`config.mk`:
```
export PLATFORM = ihp-sg13g2
export DESIGN_NAME = vdec_viterbi
export DESIGN_NICKNAME = d
export VERILOG_FILES = /design/src/rtl/vdec_viterbi.sv
export SDC_FILE = /design/constraint.sdc
export NUM_CORES = 1
export LEC_CHECK = 0
export BUFFER_PORTS_ARGS = -buffer_cell sg13g2_buf_4
export CAP_MARGIN = 20
export CORE_MARGIN = 20
export CORE_UTILIZATION = 50
export DETAILED_ROUTE_END_ITERATION = 12
export GPL_TIMING_DRIVEN = 0
export PLACE_DENSITY = 0.69
export SYNTH_ARGS = -nofsm -noshare
export SYNTH_HDL_FRONTEND = slang
export SYNTH_SLANG_ARGS = --single-unit
```
`constraint.sdc`:
```
create_clock -name Clock -period 4.7 [get_ports Clock]
set_input_delay 0.47 -clock Clock [delete_from_list [all_inputs] [get_ports Clock]]
set_output_delay 0.47 -clock Clock [all_outputs]
set_load 0.05 [all_outputs]
```
`src/rtl/vdec_viterbi.sv`:
```
// Hard-decision Viterbi decoder, K=3 rate-1/2 code (7,5): 4-state ACS with register-exchange survivors.
// Optional channel error estimate port err_cnt when VDEC_ERRCNT_EN is defined.
module vdec_viterbi #(
  parameter int unsigned TB_DEPTH = 16,
  parameter int unsigned METRIC_W = 6
) (
  input  logic        Clock,
  input  logic        reset,
  input  logic        in_valid,
  input  logic        in,
  output logic        out,
  output logic        out_valid
`ifdef VDEC_ERRCNT_EN
  ,
  output logic [15:0] err_cnt
`endif
);

  localparam int unsigned SUM_W = METRIC_W + 1;
  localparam int unsigned CNT_W = $clog2(TB_DEPTH + 1);
  localparam logic [METRIC_W-1:0] METRIC_INIT = METRIC_W'(1) << (METRIC_W - 2);
  localparam logic [SUM_W-1:0]    SAT_LIM     = {1'b0, {METRIC_W{1'b1}}};
  localparam logic [CNT_W-1:0]    CNT_FULL    = CNT_W'(TB_DEPTH);

  logic                phase_q, phase_d;
  logic                a_q, a_d;
  logic                acs_q, acs_d;
  logic [CNT_W-1:0]    cnt_q, cnt_d;
  logic                out_q, out_d;
  logic                out_valid_q, out_valid_d;
  logic [METRIC_W-1:0] metric_q [4];
  logic [METRIC_W-1:0] metric_d [4];
  logic [TB_DEPTH-1:0] path_q [4];
  logic [TB_DEPTH-1:0] path_d [4];

  logic [SUM_W-1:0]    cand0 [4];
  logic [SUM_W-1:0]    cand1 [4];
  logic [SUM_W-1:0]    nm [4];
  logic [SUM_W-1:0]    diff [4];
  logic                take1 [4];
  logic [TB_DEPTH-1:0] surv [4];
  logic [TB_DEPTH-1:0] path_new [4];
  logic [METRIC_W-1:0] metric_new [4];
  logic [SUM_W-1:0]    m_min;
  logic [1:0]          best;

`ifdef VDEC_ERRCNT_EN
  logic [15:0] err_cnt_q, err_cnt_d;
  logic [16:0] err_sum;
`endif

  // Hamming distance between received (a,b) and the code pair leaving state s on input u
  function automatic logic [1:0] branch_metric(input logic [1:0] s, input logic u,
                                               input logic a, input logic b);
    logic g0, g1;
    g0 = u ^ s[0] ^ s[1];
    g1 = u ^ s[1];
    return {1'b0, a ^ g0} + {1'b0, b ^ g1};
  endfunction

  // Add-compare-select for next state {x,u}: predecessors {0,x} and {1,x}, ties to {0,x}
  always_comb begin
    for (int ns = 0; ns < 4; ns++) begin
      cand0[ns] = SUM_W'(metric_q[ns >> 1])
                + SUM_W'(branch_metric(2'(ns >> 1), 1'(ns), a_q, in));
      cand1[ns] = SUM_W'(metric_q[(ns >> 1) + 2])
                + SUM_W'(branch_metric(2'((ns >> 1) + 2), 1'(ns), a_q, in));
      take1[ns] = cand1[ns] < cand0[ns];
      nm[ns]    = take1[ns] ? cand1[ns] : cand0[ns];
      surv[ns]  = take1[ns] ? path_q[(ns >> 1) + 2] : path_q[ns >> 1];
      path_new[ns] = {surv[ns][TB_DEPTH-2:0], 1'(ns)};
    end
    m_min = nm[0];
    for (int ns = 1; ns < 4; ns++) begin
      if (nm[ns] < m_min) m_min = nm[ns];
    end
    for (int ns = 0; ns < 4; ns++) begin
      diff[ns]       = nm[ns] - m_min;
      metric_new[ns] = (diff[ns] > SAT_LIM) ? {METRIC_W{1'b1}} : METRIC_W'(diff[ns]);
    end
  end

  // Lowest-index state holding the zero metric
  always_comb begin
    best = 2'd0;
    for (int ns = 3; ns >= 0; ns--) begin
      if (metric_q[ns] == '0) best = 2'(ns);
    end
  end

`ifdef VDEC_ERRCNT_EN
  assign err_sum = {1'b0, err_cnt_q} + 17'(m_min);
`endif

  always_comb begin
    phase_d     = phase_q;
    a_d         = a_q;
    acs_d       = 1'b0;
    cnt_d       = cnt_q;
    out_d       = out_q;
    out_valid_d = 1'b0;
    metric_d    = metric_q;
    path_d      = path_q;
`ifdef VDEC_ERRCNT_EN
    err_cnt_d   = err_cnt_q;
`endif
    if (in_valid) begin
      phase_d = ~phase_q;
      if (!phase_q) begin
        a_d = in;
      end else begin
        acs_d    = 1'b1;
        metric_d = metric_new;
        path_d   = path_new;
        if (cnt_q != CNT_FULL) cnt_d = cnt_q + CNT_W'(1);
`ifdef VDEC_ERRCNT_EN
        err_cnt_d = err_sum[16] ? 16'hFFFF : err_sum[15:0];
`endif
      end
    end
    // One cycle after an ACS step, emit the oldest bit of the best survivor
    if (acs_q) begin
      out_d       = path_q[best][TB_DEPTH-1];
      out_valid_d = (cnt_q == CNT_FULL);
    end
  end

  always_ff @(posedge Clock or negedge reset) begin
    if (!reset) begin
      phase_q     <= 1'b0;
      a_q         <= 1'b0;
      acs_q       <= 1'b0;
      cnt_q       <= '0;
      out_q       <= 1'b0;
      out_valid_q <= 1'b0;
      metric_q[0] <= '0;
      for (int i = 1; i < 4; i++) metric_q[i] <= METRIC_INIT;
      for (int i = 0; i < 4; i++) path_q[i] <= '0;
`ifdef VDEC_ERRCNT_EN
      err_cnt_q   <= '0;
`endif
    end else begin
      phase_q     <= phase_d;
      a_q         <= a_d;
      acs_q       <= acs_d;
      cnt_q       <= cnt_d;
      out_q       <= out_d;
      out_valid_q <= out_valid_d;
      metric_q    <= metric_d;
      path_q      <= path_d;
`ifdef VDEC_ERRCNT_EN
      err_cnt_q   <= err_cnt_d;
`endif
    end
  end

  assign out       = out_q;
  assign out_valid = out_valid_q;
`ifdef VDEC_ERRCNT_EN
  assign err_cnt   = err_cnt_q;
`endif

endmodule
```
# Word-level counts from Yosys, hierarchy flattened
# Index checks and enable logic that the tools add are counted.
# word_totals
input_bits,4
wordCells,81
reg_bits,96
output_inout_bits,2
# op_classes
magnitude_cmp,12
mux,25
n_reduce_logical,7
n_bitwise,4
addsub,17
n_eq_ne,2
# op_table
cell,count
$mux W15,4
$add A6 B2 Y7,8
$lt A7 B7 Y1,7
$mux W7,7
$bmux W16 S2,1
$mux W16,2
$gt A7 B6 Y1 const B,4
$sub A7 B7 Y7,4
$logic_not A6 Y1,4
$mux W6,4
$add A1 B1 Y2,4
$mux W2,4
$add A5 B1 Y5 const B,1
$eq A5 B5 Y1 const B,1
$ne A5 B5 Y1 const B,1
$reduce_and A2 Y1,2
$ge A3 B3 Y1 const B,1
$mux W1,3
$not A1 Y1,3
$not A2 Y3,1
$reduce_and A3 Y1,1

# Depth between registers and ports, before layout
# Gate-level depths: netlist of the first run.
# depth
depth_word,14
depth_mapped,38
mapped_depth_nobuf,26

# Worst setup path before layout of the first run
# Ideal clock, no wire load.
# synth_timing
path_kind,in2reg
start,input port in
end,register metric_q[12] (netlist name)
setup_ns,0.127
cell_stages,37
setup_slack_ns,0.068
required_ns,4.573
path_buffers,11
arrival_time_ns,4.505
cell_sequence,buf_8 buf_8 a21oi_1 nor4_2 nand2_2 o21ai_1 nand4_1 buf_4 or2_1 buf_4 a221oi_1 or3_1 buf_8 a221oi_1 nor4_1 a221oi_1 buf_2 and3_1 or4_1 and2_1 buf_8 mux2_1 buf_4 nor2_2 nor3_2 nand2b_1 buf_4 a22oi_1 buf_4 xnor2_1 o21ai_1 a21oi_1 nor2_2 o21ai_1 a21o_1 buf_8 a22oi_1
# synth_via
elab_chain_cells,14
elab_cells_between_ends,30
classes_between,add/sub: 13; order compare: 8; mux: 8; bitwise: 1
# synth_lines
item,line_no,source
"start, declared",10,"input logic in,"
$not A1 Y1 (no line),--,
$add A1 B1 Y2,58,"return {1'b0, a ^ g0} + {1'b0, b ^ g1};"
"$add A6 B2 Y7, on equally long branches","65, 67",
$lt A7 B7 Y1,68,take1[ns] = cand1[ns] < cand0[ns];
$mux W7,69,nm[ns] = take1[ns] ? cand1[ns] : cand0[ns];
$lt A7 B7 Y1,75,if (nm[ns] < m_min) m_min = nm[ns];
$mux W7,75,
$lt A7 B7 Y1,75,
$mux W7,75,
$lt A7 B7 Y1,75,
$mux W7,75,
$sub A7 B7 Y7 (*),78,diff[ns] = nm[ns] - m_min;
$gt A7 B6 Y1,79,metric_new[ns] = (diff[ns] > SAT_LIM) ? {METRIC_W{1'b1}} : METRIC_W'(diff[ns]);
$mux W6 (*),79,
"end signal, assigned",149,metric_q <= metric_d;
"end, declared",31,logic [METRIC_W-1:0] metric_q [4];
# Mark *: on every way between the ends. The rest lies on a longest branch, timed or not.
# A chain may end at the register's enable or synchronous reset.

# Final worst setup path of the first run
# layout_timing
start,register metric_q[19] (netlist name)
end,register metric_q[10] (netlist name)
# layout_via
elab_chain_cells,12
elab_cells_between_ends,15
classes_between,add/sub: 3; order compare: 6; mux: 6
# layout_lines
item,line_no,source
$add A6 B2 Y7,65,"+ SUM_W'(branch_metric(2'(ns >> 1), 1'(ns), a_q, in));"
$lt A7 B7 Y1,68,
$mux W7,69,
$lt A7 B7 Y1,75,
$mux W7 (*),75,
$lt A7 B7 Y1,75,
$mux W7 (*),75,
$lt A7 B7 Y1,75,
$mux W7 (*),75,
$sub A7 B7 Y7 (*),78,
$gt A7 B6 Y1,79,
$mux W6 (*),79,
# Marked as above.

==> results of run 1 <==
## worst max-delay path, delay by kind of cell (launching register included)
family,cells,cell delay (ps)
AOI/OAI and AO/OA,12,1630
and+or+nand+nor,9,1330
buffers and inverters,12,1230
xor gates and xnor gates,3,430
DFF,1,210
## logic make-up after synthesis
family	share of synthesized area
flops	0.292
xor+xnor	0.0686
compound gates	0.200
buf+inv	0.0759
mux	0.134
simple gates	0.230
## final cells by class
type	count	area [µm²]
fill	1604	11500
multi-input combinational	876	10100
sequential	92	4520
timing repair buffer	200	1790
buffer	87	976
clock buffer	17	749
inverter	39	218
clock inverter	4	21.8
## flip-flops by register name (all words and copies together) (netlist names)
name and count:
path_q 58, metric_q 24, cnt_q 5, a_q 1, acs_q 1, out 1
out_valid 1, phase_q 1
## stage by stage
stage / hold slack (ps) / setup WS (ps) / utilization / std cells / instance area, µm²
after CTS: 279 / -36.4 / 0.595 / 1272 / 17700
after floorplan: 258 / 68.2 / - / 1106 / 15500
after global routing: 298 / -455 / 0.615 / 1315 / 18300
after detailed placement: 274 / -1020 / 0.534 / 1167 / 15900
after global placement: 264 / -726 / 0.520 / 1110 / 15500
final: 280 / -279 / 0.615 / 1315 / 18300
## cells in the final DEF, fill, tap and decap left out, drive strengths merged, types with 29 or more instances in the layout
master and count:
dfrbpq 92, buf 304, inv 43, nand2b 29, nand2 90, nand3 35, nor2 75, a221oi 31
a21oi 94, nor3 32, mux2 114, xnor2 65, o21ai 97, a21o 48
## routing by layer
layer | track usage | vias up | part of all wire | routed length [µm]
Metal5 | 0 | - | 0.00043 | 16
Metal4 | 0.00220 | 7 | 0.057 | 2120
Metal3 | 0.177 | 351 | 0.46 | 17100
Metal2 | 0.248 | 4262 | 0.48 | 18000
Metal1 | - | 4414 | - | -
## worst max path at each step
| stage | start | endpoint | slack, ps | cells past startpoint |
|---|---|---|---|---|
| 2_1_floorplan | in | metric_q[12] | 70 | 37 |
| 3_3_place_gp | in | metric_q[16] | -730 | 35 |
| 3_5_place_dp | a_q | metric_q[13] | -1020 | 41 |
| 4_1_cts | metric_q[6] | metric_q[16] | -40 | 37 |
| 5_1_grt | a_q | metric_q[10] | -460 | 40 |
| 6_report | metric_q[19] | metric_q[10] | -280 | 36 |
## repair_timing
item	CTS	global route
cloned	0	0
resized for setup	80	52
pin swaps	71	66
setup buffers	90	52
setup endpoints to repair	23	18
==> results_dict.tcl, run 1 <==
set metrics [dict create \
    clockBufferDepth 2 \
    holdPathStages 1 \
    diodes 0 \
    slew_violations 0 \
    grt_setup_unrepaired "yes" \
    worst_setup_path_start_kind "flop" \
    initial_utilization 0.519 \
    reg2regPathDepth 36 \
    slowest_delay_ps 250 \
    antenna_found_initial 0 \
    yosys_warnings 1 \
    vias 9034 \
    violations "fanout limit, setup timing" \
    grt_pass1_wl_mm 56.5 \
    rrSetupSlack_ps -280 \
    cpMostUsedCell "a221oi_1" \
    worst_pin_slew_ps 358 \
    reg2reg_from "metric_q[19]" \
    ys_ff_latch 92 \
    setup_viol 15 \
    clock_latency_ps 300 \
    overflow 0 \
    ys_seq_area_frac 0.292 \
    design.die.area_um2 46600 \
    syn_nets 1110 \
    coreArea_um2 29800 \
    worstReg2RegEnd "metric_q[10]" \
    hold_buffers 0 \
    period_minus_slack_ps 4980 \
    fin_tns_setup_ps -2710 \
    wl_per_cell_um 28.3 \
    critical_path_required_ps 4860 \
    hp-class "reg -> reg" \
    grt_pass1_vias 8659 \
    hold_viol 0 \
    synthTopCellsByArea "dfrbpq_1 29%, mux2_1 13%, xnor2_1 6.1%" \
    dr.pass1.iters 5 \
    cts_tree "done" \
    yosysMostFrequentCell "mux2_1" \
    hold_end "cnt_q[4]" \
    n_tap_cell 0 \
    end_kind "flop" \
    setup_ws_ps -279 \
    die_w_um 216 \
    cp_slowest_cell "a221oi_1" \
    status "finished, violations left" \
    path_clk_slew_ps 30 \
    timing.final.crit_share 1.06 \
    area_growth_pct 18.7 \
    fanout_violations 1 \
    ant_nets 0 \
    drv_cap 0 \
    syn_avg_cell_area_um2 14.0 \
    drive_gt1_frac 0.138 \
    io_buffers 4 \
    syn_inst 1106 \
    yosys_most_used_dff "dfrbpq_1" \
    nets 1317 \
    pin_count 6 \
    htreeDepth 4 \
    timing.fmax_ghz 0.201 \
    min_from "cnt_q[4]" \
    synth.distinct_cells 35 \
    drtIter0Drc 605 \
    rows 45 \
    yosys-top-cells-count "114 x mux2_1, 97 x o21ai_1, 92 x dfrbpq_1" \
    remaining_drc_errors 0 \
    grt_max_degree 17 \
    critPathKind "reg -> reg" \
    slew_headroom 0.857 \
    crit_fanout 8 \
    place_congestion 0.530 \
    viasPerCell 6.87 \
    grt_use_total 0.105 \
    synth_top_area_share 0.292 \
    dieHeight_um 216 \
    clock_skew_ps 15.1 \
    worstPathArrival_ps 5140 \
    wl_mm 37.3 \
    root_buffer "buf_8" \
    detailed_place_hpwl_mm 27.5 \
    synth_area_um2 15500 \
    clkSinkCount 92 \
    numCtsBuffers 17 \
    synth_top_cell_by_area "dfrbpq_1" \
]
Power of run 1 is left out: the tool's default activity adds up to more than one toggle a clock period on the data nets, which glitch-free logic cannot reach.
==> inputs of run 2 (changes only) <==
BUFFER_PORTS_ARGS = not set   (was -buffer_cell sg13g2_buf_4)
DONT_BUFFER_PORTS = 1   (was not set)
MAX_ROUTING_LAYER = Metal4   (was not set)
PLACE_DENSITY = 0.68   (was 0.69)
==> run 2 against run 1 <==
Effect of this change:
- the run still ends with fanout limit, setup timing unresolved
- design area is 1.1% higher
- count of clock-buffer cells in the layout stayed put
- sequential share of layout area is 0.30 points lower
- maximum frequency is 2.2% higher
- setup slack better by 110 ps
- die area stayed put
- highest routed layer is now Metal4
- final cell count is 0.99% higher
- first-iteration DRC count is 20% higher
- largest cell class unchanged
- sequential cell count stayed put
- critical path depth is 4 higher
- wire length is 0.99% higher
- non-clock buffer count is 13 higher
==> results_dict.tcl, run 2 (synthesized netlist as in run 1, its figures left out) <==
set metrics [dict create \
    n_tap_cell 0 \
    nets 1330 \
    grt_setup_unrepaired "yes" \
    dieHeight_um 216 \
    period_minus_slack_ps 4870 \
    final_cell_area_um2 18500 \
    cts_tree "done" \
    vias 9036 \
    hold_viol 0 \
    layout_commonest_cell "buf_1" \
    dr.pass1.iters 5 \
    largestRegisters "path_q x58, metric_q x24, cnt_q x5" \
    cp_slowest_cell "dfrbpq_2" \
    end_kind "flop" \
    grt_pass1_wl_mm 56.7 \
    place_congestion 0.630 \
    diodes 0 \
    fanout_violations 1 \
    rows 45 \
    slowest_delay_ps 210 \
    numCtsBuffers 17 \
    violations "fanout limit, setup timing" \
    antenna_found_initial 0 \
    worst_pin_slew_ps 348 \
    setup_viol 14 \
    grt_max_degree 93 \
    path_clk_slew_ps 30 \
    holdWs_ps 258 \
    detailed_place_hpwl_mm 26.7 \
    largest_reg_flops 58 \
    io_buffers 0 \
    coreArea_um2 29800 \
    clock_latency_ps 310 \
    hold_buffers 0 \
    rrSetupSlack_ps -170 \
    remaining_drc_errors 0 \
    area_growth_pct 20.0 \
    timing.fmax_ghz 0.205 \
    timing.final.crit_share 1.04 \
    slew_violations 0 \
    overflow 0 \
    crit_end "metric_q[16]" \
    drv_cap 0 \
    reg2reg_from "a_q" \
    worstReg2RegEnd "metric_q[16]" \
    critical_path_required_ps 4880 \
    pin_count 6 \
    drtIter0Drc 726 \
    die_w_um 216 \
    clockBufferDepth 2 \
    regMostFlops "path_q" \
    hp-class "in -> reg" \
    reg2regPathDepth 40 \
    ant_nets 0 \
    viasPerCell 6.80 \
    grt_pass1_vias 8586 \
    setup_ws_ps -171 \
    htreeDepth 4 \
    design.die.area_um2 46600 \
    worstPathArrival_ps 5050 \
    status "finished, violations left" \
    drive_gt1_frac 0.141 \
    most-common-layout-cells "221 x buf_1, 113 x mux2_1, 97 x o21ai_1" \
    cpMostUsedCell "buf_2" \
    initial_utilization 0.519 \
    worstSetupStartpoint "a_q" \
    wl_per_cell_um 28.3 \
    clkSinkCount 92 \
    crit_fanout 7 \
    worst_setup_path_start_kind "flop" \
    clock_skew_ps 17.9 \
    wl_mm 37.6 \
    root_buffer "buf_8" \
    grt_use_total 0.146 \
    placedInstanceArea_um2 15800 \
    critPathKind "reg -> reg" \
    slew_headroom 0.861 \
]
run 2: changes by cell type in the layout (fill, tap and decap cells not counted), sizes merged:
| cell | delta |
|---|---|
| buf | +13 |
run 2: metal layers:
metal / global-route usage / vias up / routed length (µm)
Metal5: - / - / 0
Metal4: 0.00134 / 0 / 2450
Metal3: 0.174 / 415 / 17000
Metal2: 0.254 / 4180 / 18200
Metal1: - / 4441 / -
run 2: layout make-up:
| class | count | area, µm² |
|---|---|---|
| sequential | 92 | 4510 |
| buffer | 86 | 1010 |
| inverter | 39 | 216 |
| clock buffer | 17 | 749 |
| clock inverter | 4 | 21.8 |
| multi-input combinational | 876 | 10100 |
| fill | 1572 | 11300 |
| timing repair buffer | 214 | 1900 |
run 2: timing repair:
action,in CTS,in global routing
endpoints found under the hold margin,0,0
pin swaps,67,104
endpoints found under the setup margin,23,18
resized for setup,72,71
setup buffers,107,70
run 2: how the worst min path moves through the flow:
stage | from | to | slack, ps | cells after the start
2_1_floorplan | acs_q | out | 260 | 1
3_3_place_gp | cnt_q[4] | cnt_q[4] | 270 | 1
3_5_place_dp | acs_q | out | 270 | 1
4_1_cts | in_valid | phase_q | 210 | 1
5_1_grt | in_valid | phase_q | 240 | 1
6_report | in_valid | phase_q | 260 | 1
run 2: stage by stage:
| step | cells | worst slack, ps | util | TNS (ps) |
|---|---|---|---|---|
| 2_1_floorplan | 1106 | 68.2 | - | 0 |
| 3_3_place_gp | 1106 | -731 | 0.519 | -10900 |
| 3_5_place_dp | 1147 | -1060 | 0.529 | -18430 |
| 4_1_cts | 1267 | 6.75 | 0.594 | 0 |
| 5_1_grt | 1328 | -455 | 0.622 | -5380 |
| 6_report | 1328 | -171 | 0.622 | -1150 |
run 2: critical path: cells and delay by family (launching register included):
family                 cells  cell delay, ps
and+or+nand+nor           14            1700
buffers and inverters     14            1420
AOI/OAI and AO/OA         12            1410
DFF                        1             210
Power of run 2 is left out for the same reason.
==> inputs of run 3 (changes only) <==
SKIP_CTS_REPAIR_TIMING = 1   (was not set)
==> run 3 against run 2 <==
Effect of this change:
- count of clock-buffer cells in the layout unchanged
- die area unchanged
- sequential share of layout area up 0.29 points
- wire length up 0.76%
- the flow still finishes with violations (fanout limit, setup timing)
- first-iteration DRC count down 4.0%
- critical endpoint is now path_q[31]
- hold slack about the same
- setup slack worse by 270 ps
==> results_dict.tcl, run 3 (synthesized netlist as in run 1, its figures left out) <==
set metrics [dict create \
    overflow 0 \
    wl_mm 37.9 \
    slowest_delay_ps 200 \
    clockBufferDepth 2 \
    wl_per_cell_um 28.8 \
    hold_viol 0 \
    cp_slowest_cell "buf_1" \
    coreArea_um2 29800 \
    worst_pin_slew_ps 371 \
    grt_pass1_wl_mm 53.2 \
    dr.pass1.iters 5 \
    initial_utilization 0.519 \
    timing.fmax_ghz 0.194 \
    status "finished, violations left" \
    most-common-layout-cells "214 x buf_1, 112 x mux2_1, 97 x o21ai_1" \
    placedInstanceArea_um2 15800 \
    clock_skew_ps 13.8 \
    fanout_violations 1 \
    drive_gt1_frac 0.126 \
    largestRegisters "path_q x58, metric_q x24, cnt_q x5" \
    grt_max_degree 93 \
    critPathKind "reg -> reg" \
    dieHeight_um 216 \
    timing.final.crit_share 1.09 \
    nets 1319 \
    place_congestion 0.630 \
    n_tap_cell 0 \
    grt_setup_unrepaired "yes" \
    end_kind "flop" \
    io_buffers 0 \
    period_minus_slack_ps 5140 \
    htreeDepth 4 \
    design.die.area_um2 46600 \
    die_w_um 216 \
    violations "fanout limit, setup timing" \
    cts_tree "done" \
    viasPerCell 6.87 \
    path_clk_slew_ps 30 \
    ant_nets 0 \
    worstPathArrival_ps 5330 \
    setup_viol 16 \
    worst_setup_path_start_kind "flop" \
    diodes 0 \
    cpMostUsedCell "buf_1" \
    layout_commonest_cell "buf_1" \
    vias 9044 \
    remaining_drc_errors 0 \
    setup_ws_ps -444 \
    detailed_place_hpwl_mm 26.7 \
    critical_path_required_ps 4880 \
    rows 45 \
    largest_reg_flops 58 \
    clkSinkCount 92 \
    grt_use_total 0.138 \
    grt_pass1_vias 8116 \
    slew_violations 0 \
    numCtsBuffers 17 \
    clock_latency_ps 300 \
    slew_headroom 0.852 \
    area_growth_pct 18.6 \
    drtIter0Drc 697 \
    hp-class "in -> reg" \
    final_cell_area_um2 18300 \
    root_buffer "buf_8" \
    antenna_found_initial 0 \
    pin_count 6 \
    crit_fanout 8 \
    regMostFlops "path_q" \
    drv_cap 0 \
]
run 3: cell count changes in the layout (fill, tap and decap cells not counted), moves of 2 or more:
cell / delta
nor3_1: +5
a21oi_2: -8
buf_2: -2
buf_1: -7
a21oi_1: +8
nand2_1: +3
nor3_2: -5
nand2_2: -3
buf_4: -2
run 3: stage by stage:
stage	hold slack, ps	worst slack [ps]	utilization	TNS, ps	instances
after floorplan	258	68.2	-	0	1106
after global placement	274	-731	0.519	-10900	1106
after detailed placement	271	-1060	0.529	-18430	1147
after CTS	214	-1110	0.554	-19580	1168
after global routing	240	-575	0.615	-7400	1317
final	258	-444	0.615	-3900	1317
run 3: final cells by class:
type                       count  area, µm²
buffer                        89       1010
clock buffer                  17        749
clock inverter                 4       21.8
fill                        1580      11500
inverter                      39        214
multi-input combinational    876      10000
sequential                    92       4510
timing repair buffer         200       1770
run 3: worst paths after layout:
path / start / endpoint / slack, ps / depth (start not counted)
max in group asynchronous: reset / metric_q[10] / 4340 / 0
min reg2reg: acs_q / out / 280 / 1
max reg2reg: metric_q[12] / path_q[31] / -440 / 53
max: metric_q[12] / path_q[31] / -440 / 53
min: in_valid / phase_q / 260 / 1
min in group asynchronous: reset / metric_q[3] / 280 / 0
run 3: worst max-delay path, delay by kind of cell, from the launching register on:
kind	cells	cell delay, ps
compound gates	5	790
simple gates	3	290
flops	1	190
mux	2	260
buf+inv	43	3490
run 3: layer usage:
metal | wire (µm) | part of all wire | vias up | track usage
Metal5 | 0 | 0 | - | -
Metal4 | 2930 | 0.077 | 0 | 0.000670
Metal3 | 17000 | 0.45 | 437 | 0.171
Metal2 | 18000 | 0.48 | 4197 | 0.231
Metal1 | - | - | 4410 | -
Power of run 3 is left out for the same reason.
